`config.mk`:
```
export PLATFORM = ihp-sg13g2
export DESIGN_NAME = tmr_arb
export DESIGN_NICKNAME = d
export VERILOG_FILES = /design/src/rtl/tmr_pkg.sv /design/src/rtl/reg_we.sv /design/src/rtl/tmr_arb_rr2.sv /design/src/rtl/tmr_arb.sv
export SDC_FILE = /design/constraint.sdc
export NUM_CORES = 1
export LEC_CHECK = 0
export BUFFER_PORTS_ARGS = -buffer_cell sg13g2_buf_4
export CAP_MARGIN = 40
export CELL_PAD_IN_SITES_DETAIL_PLACEMENT = 0
export CELL_PAD_IN_SITES_GLOBAL_PLACEMENT = 1
export CORE_MARGIN = 17
export CORE_UTILIZATION = 30
export CTS_CLUSTER_SIZE = 7
export DETAILED_ROUTE_END_ITERATION = 12
export GPL_TIMING_DRIVEN = 0
export PLACE_DENSITY_LB_ADDON = 0.1
export SLEW_MARGIN = 25
export SYNTH_ARGS = -nofsm -noshare
export SYNTH_HDL_FRONTEND = slang
export SYNTH_SLANG_ARGS = --single-unit
```
`constraint.sdc`:
```
create_clock -name clk -period 1.1 [get_ports clk]
set_input_delay 0.22 -clock clk [delete_from_list [all_inputs] [get_ports clk]]
set_output_delay 0.22 -clock clk [all_outputs]
set_load 0.005 [all_outputs]
```
`src/rtl/tmr_pkg.sv`:
```
// tmr_pkg: shared timer widths, register map and arbiter lock-state type
package tmr_pkg;
  localparam int TMR_AW = 5;
  localparam int TMR_DW = 32;
  localparam logic [4:0] TMR_CTRL = 5'h00;
  localparam logic [4:0] TMR_LOAD = 5'h04;
  localparam logic [4:0] TMR_CNT = 5'h08;
  localparam logic [4:0] TMR_STAT = 5'h0c;
  typedef enum logic [1:0] {UNLOCKED = 2'd0, LOCKED0 = 2'd1, LOCKED1 = 2'd2} tmr_arb_st_t;
  function automatic logic [1:0] st_own(tmr_arb_st_t s);
    return {s == LOCKED1, s == LOCKED0};
  endfunction
endpackage

```
`src/rtl/reg_we.sv`:
```
// reg_we: register with load enable; ports clk, rstn (async low), en, d -> q
module reg_we #(
  parameter int w = 1,
  parameter logic [w-1:0] rv = '0
) (
  input  logic         clk,
  input  logic         rstn,
  input  logic         en,
  input  logic [w-1:0] d,
  output logic [w-1:0] q
);
  always_ff @(posedge clk or negedge rstn)
    if (!rstn) q <= rv;
    else if (en) q <= d;
endmodule

```
`src/rtl/tmr_arb_rr2.sv`:
```
// tmr_arb_rr2: 2-way round-robin grant; req, last (previous winner), mask (lock filter) -> gnt
module tmr_arb_rr2 (
  input  logic [1:0] req,
  input  logic       last,
  input  logic [1:0] mask,
  output logic [1:0] gnt
);
  logic [1:0] r;
  assign r = req & mask;
  assign gnt = &r ? (last ? 2'b01 : 2'b10) : r;
endmodule

```
`src/rtl/tmr_arb.sv`:
```
// tmr_arb: two-requester arbiter for the timer core register bus
// Ports: req/lock/addr_i/we_i/wd_i from requesters, gnt/rvalid/rd_o back to them,
// addr/we/wd registered to the core, rd from the core, lock_own status.
// Define TMR_ARB_LOCK_EN to build the bus lock with lock_to idle timeout.
module tmr_arb
  import tmr_pkg::*;
#(
  parameter int aw = TMR_AW,
  parameter int dw = TMR_DW,
  parameter int lock_to = 16
) (
  input  logic          clk,
  input  logic          rstn,
  input  logic [1:0]    req,
  input  logic [1:0]    lock,
  input  logic [aw-1:0] addr_0,
  input  logic [aw-1:0] addr_1,
  input  logic          we_0,
  input  logic          we_1,
  input  logic [dw-1:0] wd_0,
  input  logic [dw-1:0] wd_1,
  output logic [1:0]    gnt,
  output logic [1:0]    rvalid,
  output logic [dw-1:0] rd_o,
  output logic [aw-1:0] addr,
  output logic          we,
  output logic [dw-1:0] wd,
  input  logic [dw-1:0] rd,
  output logic [1:0]    lock_own
);
  tmr_arb_st_t st;
  logic last;
  logic acc;
  logic sel;
  assign lock_own = st_own(st);
  tmr_arb_rr2 u_rr (
    .req (req),
    .last(last),
    .mask(lock_own == 2'b00 ? 2'b11 : lock_own),
    .gnt (gnt)
  );
  assign acc = |gnt;
  assign sel = gnt[1];
  reg_we #(.w(aw)) u_addr (.clk(clk), .rstn(rstn), .en(acc), .d(sel ? addr_1 : addr_0), .q(addr));
  reg_we #(.w(dw)) u_wd (.clk(clk), .rstn(rstn), .en(acc), .d(sel ? wd_1 : wd_0), .q(wd));
  reg_we #(.w(1)) u_we (.clk(clk), .rstn(rstn), .en(1'b1), .d(acc & (sel ? we_1 : we_0)), .q(we));
  always_ff @(posedge clk or negedge rstn)
    if (!rstn) begin
      last <= 1'b1;
      rvalid <= 2'b00;
    end else begin
      rvalid <= gnt;
      if (acc) last <= sel;
    end
  assign rd_o = |rvalid ? rd : '0;
`ifdef TMR_ARB_LOCK_EN
  localparam int cw = lock_to > 1 ? $clog2(lock_to) : 1;
  logic [cw-1:0] cnt;
  logic lk;
  assign lk = sel ? lock[1] : lock[0];
  // while locked only the owner can be granted, so any accept is an owner accept
  always_ff @(posedge clk or negedge rstn)
    if (!rstn) begin
      st <= UNLOCKED;
      cnt <= '0;
    end else if (st == UNLOCKED) begin
      cnt <= '0;
      if (acc && lk) st <= sel ? LOCKED1 : LOCKED0;
    end else if (acc) begin
      cnt <= '0;
      if (!lk) st <= UNLOCKED;
    end else if (cnt == cw'(lock_to - 1)) begin
      cnt <= '0;
      st <= UNLOCKED;
    end else begin
      cnt <= cnt + 1'b1;
    end
`else
  logic unused_lock;
  assign unused_lock = ^lock ^ (lock_to > 0);
  assign st = UNLOCKED;
`endif
endmodule

```
==> results of run 1 <==
## what timing repair did
item / CTS / global route
setup buffers: 11 / 7
resized for setup: 36 / 22
endpoints found under the setup margin: 61 / 51
pin swaps: 3 / 3
## path summary, 6_finish.rpt
path | slack [ps] | from | cells after the start | end
setup / recovery | 30 | rvalid[0] | 5 | rd_o[13]
hold / removal | 150 | wd_0[30] | 3 | u_wd.q[30]
setup reg to reg | 60 | last | 8 | u_wd.q[18]
hold reg to reg | 320 | u_wd.q[0] | 2 | u_wd.q[0]
max in group asynchronous | 370 | rstn | 3 | u_wd.q[1]
min in group asynchronous | 360 | rstn | 2 | u_wd.q[17]
## placed cells by master (no fill, tap or decap), types with 2 or more instances in the layout
master,count
a21oi_1,3
a221oi_1,35
and2_2,2
buf_1,27
buf_16,5
buf_2,9
buf_4,193
buf_8,13
dfrbpq_1,38
dfrbpq_2,3
inv_1,79
mux2_1,2
nand3_1,2
nand3b_1,2
nor2_1,36
nor2b_1,23
nor2b_2,9
o21ai_1,2
tielo,2
## sequential cells by signal, summed over array words and instances (netlist names)
name	count
last	1
u_we.q	1
u_wd.q	32
rvalid	2
u_addr.q	5
## area by class of cell
type                       instances  area, µm²  area share, %
clock buffer                       9        131           1.78
inverter                          72        392           5.33
sequential                        41       2010           27.4
clock inverter                     7       38.1          0.518
multi-input combinational        121       1290           17.5
tie                                2       14.5          0.197
buffer                            17        354           4.81
timing repair buffer             221       3130           42.5
## per-layer routing
layer	global-route usage [%]	vias up	routed length [µm]
Metal4	0	0	14
Metal2	18.4	998	6690
Metal1	-	1302	-
Metal3	12.8	4	6210
Metal5	0	-	0
## worst max-delay path, cell delays in order, from the launching register on
cell,delay (ps)
dfrbpq_2,190
nor2_2,50
buf_2,90
buf_2,80
nor2b_1,90
buf_4,120
## cells by family after synthesis
group	Yosys count	share of synthesized area, %
simple gates	79	16.4
mux	2	0.899
compound gates	40	13.7
flops	41	49.8
buf+inv	90	19.1
other cells	1	0.180
## through the flow
step / setup WS (ps) / TNS, ps / utilization, % / std cells
final: 31.5 / 0 / 56.1 / 490
after global routing: -20.2 / -45.5 / 56.1 / 490
after CTS: -52.4 / -73.2 / 55.7 / 486
after detailed placement: -612 / -15330 / 52.4 / 460
after global placement: 115 / 0 / 51.2 / 438
after floorplan: 275 / 0 / - / 254
## report_power, final
group | total [mW] | internal [mW] | switching [mW]
Combinational | 1.05 | 0.706 | 0.341
Clock | 0.683 | 0.320 | 0.363
Sequential | 2.23 | 2.17 | 0.0617
Total | 3.96 | 3.20 | 0.766
==> out/qor.yml, run 1 <==
clockRootBuffer: "buf_4"
final-max-slew-violation-count: 0
yosys-top-cells-area: "dfrbpq_1 (50%), a221oi_1 (13%), inv_1 (9.7%)"
synth.top_cell.area_share_pct: 49.8
grt_first_pass_wirelength_um: 18800
clk_pin_slew_worst_paths_ps: 40
holdWs_ps: 153
synth_cell_types: 20
cts_max_path_buffers: 2
ctsHoldBuffers: 0
min_period_ps: 1070
synth.most_common_cell: "inv_1"
drv_fanout: 0
taps: 0
coreArea_mm2: 0.0131
vias_per_cell: 4.70
antenna_left: 0
maxSlewHeadroom_pct: 90.1
power.leakage_nw: 428
cap_violations: 0
io_buffer_count: 184
final_layout_size_suffix_gt1_share_pct: 48.2
power.total_mw: 3.96
cts_sinks: 41
drc: 0
max_freq_mhz: 936
initial_core_util_pct: 30.8
synthCells: 253
placed_area_mm2: 0.00687
grt_pass1_vias: 2536
cts_tree: "done"
critical_path_class: "flop to primary output"
min-delay-path-class: "input port to flop"
nets: 599
finalHoldViolations: 0
worst_ep_arrival_time_ps: 850
die_h_um: 150
yosysWarnings: 1
dieArea_mm2: 0.0225
cts_buffers: 9
clock_latency_ps: 230
grt_usage_pct: 7.66
drtIter0Drc: 73
worstSetupEndpointType: "primary output"
ios: 190
areaGrowthSynthToFinish_pct: 82.2
synth_top_area_cell: "dfrbpq_1"
grt_max_degree: 9
run_status: "completed"
routedWlPerCell_um: 26.3
place_hpwl_um: 10900
startpoint_type: "flop"
ir_worst_vdd_mv: 7.21
syn_area_per_cell_um2: 16.0
tightest_slew_ps: 247
synth_flop_cell: "dfrbpq_1"
dr.pass1.iters: 4
cp_max_fo: 4
power_density_mw_per_mm2: 538
grt_overflow: 0
synthTopCellsByCount: "inv_1 (72), dfrbpq_1 (41), nor2_1 (37), a221oi_1 (35), nor2b_1 (32)"
ys_seq_area_share_pct: 49.8
finalSetupViolCount: 0
routabilityCongestion: 0.544
rsz0062_at_grt: "true"
route.vias.total: 2304
synth_seq_cells: 41
rows: 30
cts_max_level: 3
finClkSkew_ps: 3.37
final_area_mm2: 0.00736
die_w_um: 150
fin_crit_sh_pct: 97.1
syn_area_mm2: 0.00404
drt_wl_total_um: 12900
cp.required_ps: 880
nFillCells: 749
antenna_cells: 0
antenna_found_initial: 0
No activity file was read; power rests on OpenSTA's default activity.
==> inputs of run 2 (changes only) <==
--- a/config.mk
+++ b/config.mk
@@ -10,7 +10,7 @@
 export CELL_PAD_IN_SITES_DETAIL_PLACEMENT = 0
 export CELL_PAD_IN_SITES_GLOBAL_PLACEMENT = 1
 export CORE_MARGIN = 17
-export CORE_UTILIZATION = 30
+export CORE_UTILIZATION = 33
 export CTS_CLUSTER_SIZE = 7
 export DETAILED_ROUTE_END_ITERATION = 12
 export GPL_TIMING_DRIVEN = 0
@@ -18,4 +18,5 @@
 export SLEW_MARGIN = 25
 export SYNTH_ARGS = -nofsm -noshare
 export SYNTH_HDL_FRONTEND = slang
+export SYNTH_HIERARCHICAL = 1
 export SYNTH_SLANG_ARGS = --single-unit
==> run 2 against run 1 <==
  * Clock power decreased by 1%
  * Design area increased by 5.5%
  * First-iteration DRC count decreased by 48%
  * Combinational power increased by 26%
  * Area after synthesis increased by 6.1%
  * Non-clock buffer count decreased by 1
  * Hold slack improved by 30 ps
  * Fmax decreased by 14%
  * Die area decreased by 2.7%
  * Highest routed layer unchanged
  * The flow now finishes with violations (negative setup slack)
  * Power increased by 11%
==> out/qor.yml, run 2 <==
run_status: "finished, violations left"
violations: "negative setup slack"
worstSetupEndpointType: "flop"
placed_area_mm2: 0.00713
r2r_setup_slack_ps: -150
muxShareOfSynthArea_pct: 31.9
final_layout_size_suffix_gt1_share_pct: 55.5
grt_first_pass_wirelength_um: 17500
rr_worst_depth: 11
routedWlPerCell_um: 29.0
worstPathCellList: "inv_2 > nand3_1 > and3_2 > buf_16 > buf_16 > buf_16 > or2_2 > buf_16 > buf_16 > buf_16 > mux2_1"
cts_sinks: 41
cp_common_cell: "buf_16"
max_freq_mhz: 803
syn_area_per_cell_um2: 24.3
min_period_ps: 1250
drt_wl_total_um: 12200
power.total_mw: 4.41
final_cell_mix: "buf_4 (196), mux2_1 (72), dfrbpq_1 (41), nor2b_1 (31), buf_1 (22)"
fin_util_pct: 62.5
p_comb_share_pct: 29.9
syn_area_mm2: 0.00428
antenna_found_initial: 0
startpoint_type: "flop"
maxSlewHeadroom_pct: 90.6
seqCellArea_mm2: 0.00201
drv_fanout: 0
min_delay_path_depth: 2
synth_flop_cell: "dfrbpq_1"
post-place-ws_ps: -702
synth_cell_types: 18
r2r-end: "u_wd/q[20]"
tightest_slew_ps: 236
synth_seq_cells: 41
cts_buffers: 9
clockRootBuffer: "buf_4"
largest_register_ffs: 32
synthTopCellsByCount: "mux2_1 (72), dfrbpq_1 (41), nor2b_1 (32), buf_16 (9)"
die_w_um: 148
synth_comb_area_leader: "multiplexers"
rsz0062_at_grt: "true"
cp.required_ps: 1210
drtIter0Drc: 38
clock_latency_ps: 230
finalNonFillerCells: 420
power_density_mw_per_mm2: 568
min-delay-path-class: "input port to flop"
r2r-start: "last"
place_hpwl_um: 10500
synthCells: 176
grt_overflow: 0
synth-simple-area-share_pct: 8.68
rows: 29
grt_max_degree: 9
cp_max_fo: 8
crit_path_end: "u_wd/q[20]"
holdWs_ps: 183
antenna_left: 0
nets: 529
fin_crit_sh_pct: 113
die_h_um: 148
finalHoldViolations: 0
route.vias.total: 1936
nFillCells: 599
coreArea_mm2: 0.0124
max_stage_delay_ps: 180
cts_max_path_buffers: 2
cts_tree: "done"
clk_pin_slew_worst_paths_ps: 50
synth_top_area_cell: "dfrbpq_1"
finalSetupViolCount: 64
ir_worst_vdd_mv: 7.55
grt_usage_pct: 7.46
dr.pass1.iters: 4
clockPowerShare_pct: 15.3
worst_ep_arrival_time_ps: 1360
ys_seq_area_share_pct: 46.9
cp-startpoint: "last"
dieArea_mm2: 0.0219
yosys-top-cells-area: "dfrbpq_1 (47%), mux2_1 (30%), buf_16 (9.5%)"
tns_ps: -5180
power.leakage_nw: 387
top_regs: "u_wd/q: 32 flops, u_addr/q: 5 flops, rvalid: 2 flops"
routabilityCongestion: 0.547
swShare_pct: 18.0
p_switching_mw: 0.795
setup_slack_ps: -145
final-max-slew-violation-count: 0
yosysWarnings: 7
ios: 190
dpl.cell_count: 383
synth_compound_gate_area_share_pct: 0.424
antenna_cells: 0
io_buffer_count: 185
multi_input_area_mm2: 0.00176
final_area_mm2: 0.00776
finClkSkew_ps: 6.75
synth.top_cell.area_share_pct: 46.9
cts_max_level: 3
critical_path_class: "flop to flop"
mostFrequentLayoutCell: "buf_4"
initial_core_util_pct: 34.5
grt_pass1_vias: 2261
areaGrowthSynthToFinish_pct: 81.2
drc: 0
synth-xor-area-share_pct: 0
internal_power_mw: 3.61
top_register: "u_wd/q"
taps: 0
synth.most_common_cell: "mux2_1"
ctsHoldBuffers: 0
vias_per_cell: 4.61
slowest_stage: "dfrbpq_1"
power_frac_seq_pct: 54.8
cap_violations: 0
==> run 2: cell count changes after synthesis, moves of 2 or more <==
| cell | change |
|---|---|
| buf_16 | +4 |
| mux2_2 | +3 |
| inv_1 | -70 |
| buf_2 | -5 |
| a21oi_1 | -2 |
| nor2_1 | -37 |
| buf_1 | -3 |
| mux2_1 | +70 |
| and3_1 | +2 |
| a221oi_1 | -35 |
| and2_2 | -2 |
==> run 2: worst min-delay path by stage <==
| stage | startpoint | to | slack, ps |
|---|---|---|---|
| 2_1_floorplan | last | last | 280 |
| 6_report | req[0] | rvalid[0] | 180 |
| 3_3_place_gp | last | last | 290 |
| 3_5_place_dp | last | last | 310 |
| 5_1_grt | req[0] | rvalid[0] | 160 |
| 4_1_cts | req[0] | rvalid[0] | 170 |
==> run 2: power groups by stage <==
stage / sequential, mW / clock (mW) / combinational [mW]
after floorplan: 2.42 / 0 / 0.483
after global placement: 2.44 / 0 / 1.19
after detailed placement: 2.44 / 0 / 1.22
after CTS: 2.42 / 0.705 / 1.30
after global routing: 2.44 / 0.777 / 1.40
final: 2.42 / 0.673 / 1.32
==> run 2: worst max-delay path, delay by kind of cell, from the launching register on <==
kind / cells / cell delay (ps)
buf+inv: 7 / 480
mux: 1 / 130
simple gates: 3 / 330
flops: 1 / 180
==> run 2: logic make-up after synthesis <==
logic type / count (synthesis)
multiplexers: 75
flip-flops: 41
buffers and inverters: 16
AO/OA/AOI/OAI: 2
other: 2
AND/OR/NAND/NOR: 40
==> run 2: cell type report <==
type,instances,area share (%)
repair buffers,223,42.1
flip-flops and latches,41,25.9
multi-input cells,117,22.7
plain buffers,14,6.36
clock buffers,9,1.68
tie cells,7,0.655
clock inverters,7,0.491
inverters,2,0.164
==> run 2: metal layers <==
metal   up-vias  part of all wire [%]  wire [µm]  GRT usage, %
Metal4        0                  0.25         30             0
Metal5        -                     0          0             0
Metal2      812                    53       6420          17.6
Metal1     1118                     -          -             -
Metal3        6                    47       5730          12.8
==> run 2: repair_timing <==
action | CTS | global route
hold endpoints to repair | 0 | 0
pin swaps | 5 | 4
gates resized for setup | 32 | 12
setup endpoints to repair | 62 | 68
setup buffers | 13 | 8
==> inputs of run 3 (changes only) <==
--- a/config.mk
+++ b/config.mk
@@ -5,6 +5,7 @@
 export SDC_FILE = /design/constraint.sdc
 export NUM_CORES = 1
 export LEC_CHECK = 0
+export ABC_AREA = 1
 export BUFFER_PORTS_ARGS = -buffer_cell sg13g2_buf_4
 export CAP_MARGIN = 40
 export CELL_PAD_IN_SITES_DETAIL_PLACEMENT = 0
==> run 3 against run 2 <==
  * The run still ends with negative setup slack unresolved
  * Non-clock buffer count up 4
  * Sequential cell count unchanged
  * Hold slack worse by 17 ps
  * Critical path type unchanged
  * Register-to-register slack gained 140 ps
  * Sequential power hardly changed
  * Via count increased by 39%
  * Critical endpoint is now u_wd/q[4]
  * Clock power is 1% higher
  * Area after synthesis rose by 16%
  * Highest routed layer unchanged
  * Power increased by 3.0%
==> out/qor.yml, run 3 <==
rsz0062_at_grt: "true"
worstPathCellList: "inv_2 > nor2b_2 > nor2_2 > buf_8 > buf_16 > inv_8 > nand2_2 > buf_16 > inv_16 > buf_16 > buf_16 > nand2_2 > nand2_2"
grt_pass1_vias: 2957
cp_max_fo: 8
run_status: "finished, violations left"
mostFrequentLayoutCell: "buf_4"
route.vias.total: 2684
clk_pin_slew_worst_paths_ps: 50
nets: 689
final_layout_size_suffix_gt1_share_pct: 63.1
yosysWarnings: 7
cp_common_cell: "buf_16"
setup_slack_ps: -9.49
max_stage_delay_ps: 180
dieArea_mm2: 0.0246
final-max-slew-violation-count: 0
cts_tree: "done"
min_delay_path_depth: 3
worst-path-buf-inv: 8
power_density_mw_per_mm2: 518
clockRootBuffer: "buf_4"
top_regs: "u_wd/q: 32 flops, u_addr/q: 5 flops, rvalid: 2 flops"
synthTopCellsByCount: "nand2_1 (81), nand2_2 (75), dfrbpq_1 (41), inv_1 (40), o21ai_1 (37)"
route.metal3.wl_um: 6350
slowest_stage: "dfrbpq_1"
post-place-ws_ps: -805
fin_util_pct: 61.1
synth.most_common_cell: "nand2_1"
drt_wl_total_um: 14100
die_h_um: 157
io_buffer_count: 185
final_cell_mix: "buf_4 (198), nand2_2 (93), nand2_1 (63), inv_1 (45), dfrbpq_1 (41)"
cp.required_ps: 1210
cts_max_level: 3
synthCells: 340
drt-metal2-wl_um: 7720
power.leakage_nw: 447
vias_per_cell: 4.63
finClkSkew_ps: 3.83
grt_max_degree: 9
synth_flop_cell: "dfrbpq_1"
finalHoldViolations: 0
drtIter0Drc: 79
startpoint_type: "flop"
min-delay-path-class: "input port to flop"
grt_first_pass_wirelength_um: 20800
cts_buffers: 9
cap_violations: 0
synth_seq_cells: 41
worst_ep_arrival_time_ps: 1220
min_period_ps: 1110
largest_register_ffs: 32
clock_latency_ps: 230
drv_fanout: 0
syn_area_mm2: 0.00498
cts_max_path_buffers: 2
critical_path_class: "flop to flop"
rr_worst_depth: 13
cts_sinks: 41
synth.top_cell.area_share_pct: 40.4
ios: 190
areaGrowthSynthToFinish_pct: 76.2
dr.pass1.iters: 4
synth_top_area_cell: "dfrbpq_1"
max_freq_mhz: 901
initial_core_util_pct: 34.7
routedWlPerCell_um: 24.3
die_w_um: 157
ctsHoldBuffers: 0
yosys-top-cells-area: "dfrbpq_1 (40%), nand2_2 (16%), nand2_1 (12%)"
drc: 0
route.metal4.wl_um: 1
worstSetupEndpointType: "flop"
grt_usage_pct: 7.55
worst-path-stages: 13
finalSetupViolCount: 8
maxUsedRoutingLayer: "Metal4"
syn_area_per_cell_um2: 14.6
routabilityCongestion: 0.543
coreArea_mm2: 0.0143
fin_crit_sh_pct: 101
taps: 0
synth_cell_types: 20
tightest_slew_ps: 239
crit_family: "buffers and inverters"
antenna_cells: 0
place_hpwl_um: 12000
maxSlewHeadroom_pct: 90.5
ys_seq_area_share_pct: 40.4
antenna_found_initial: 0
grt_overflow: 0
antenna_left: 0
violations: "negative setup slack"
rows: 31
ir_worst_vdd_mv: 16.5
top_register: "u_wd/q"
run 3: metal layers:
| metal | GRT usage [%] | up-vias |
|---|---|---|
| Metal1 | - | 1509 |
| Metal2 | 18.5 | 1173 |
| Metal3 | 12.4 | 2 |
| Metal4 | 0 | 0 |
| Metal5 | 0 | - |
run 3: final timing paths:
kind,from,slack (ps),end
max,last,-9,u_wd/q[4]
min,req[0],170,rvalid[0]
max reg2reg,last,-9,u_wd/q[4]
min reg2reg,u_wd/q[14],290,u_wd/q[14]
max in group asynchronous,rstn,200,u_wd/q[23]
min in group asynchronous,rstn,330,u_we/q
run 3: stage by stage:
step           instance area [µm²]  power (mW)  hold slack (ps)  TNS (ps)  std cells
2_1_floorplan                 5030        2.94              272         0        344
3_5_place_dp                  7890        3.69              281    -26690        553
5_1_grt                       8770        4.76              148     -3590        580
4_1_cts                       8650        4.55              180     -2070        582
3_3_place_gp                  7710        3.64              278     -5570        529
6_report                      8770        4.54              165     -20.8        580
run 3: cell families after synthesis:
logic type	synth area share [%]
other	0.292
and+or+nand+nor	35.1
DFF	40.4
AOI/OAI and AO/OA	6.93
buffers and inverters	17.3
run 3: cell type report:
class | count | area [µm²]
Clock inverter | 7 | 38.1
Timing Repair Buffer | 222 | 3410
Multi-Input combinational cell | 232 | 2280
Sequential cell | 41 | 2010
Fill cell | 768 | 5580
Buffer | 19 | 566
Tie cell | 6 | 43.5
Inverter | 44 | 292
Clock buffer | 9 | 131
run 3: worst min-delay path: stages:
cell     delay, ps
buf_4           60
nand2_2         40
nor2_2          40
run 3: power by group:
group	internal (mW)	switching [mW]
sequential	2.30	0.104
combinational	0.950	0.509
clock	0.320	0.361
run 3: what timing repair did:
action                     4_1_cts  5_1_grt
resized for setup               70       43
pin swaps                        2        4
setup endpoints to repair       63       68
setup buffers                   13        1
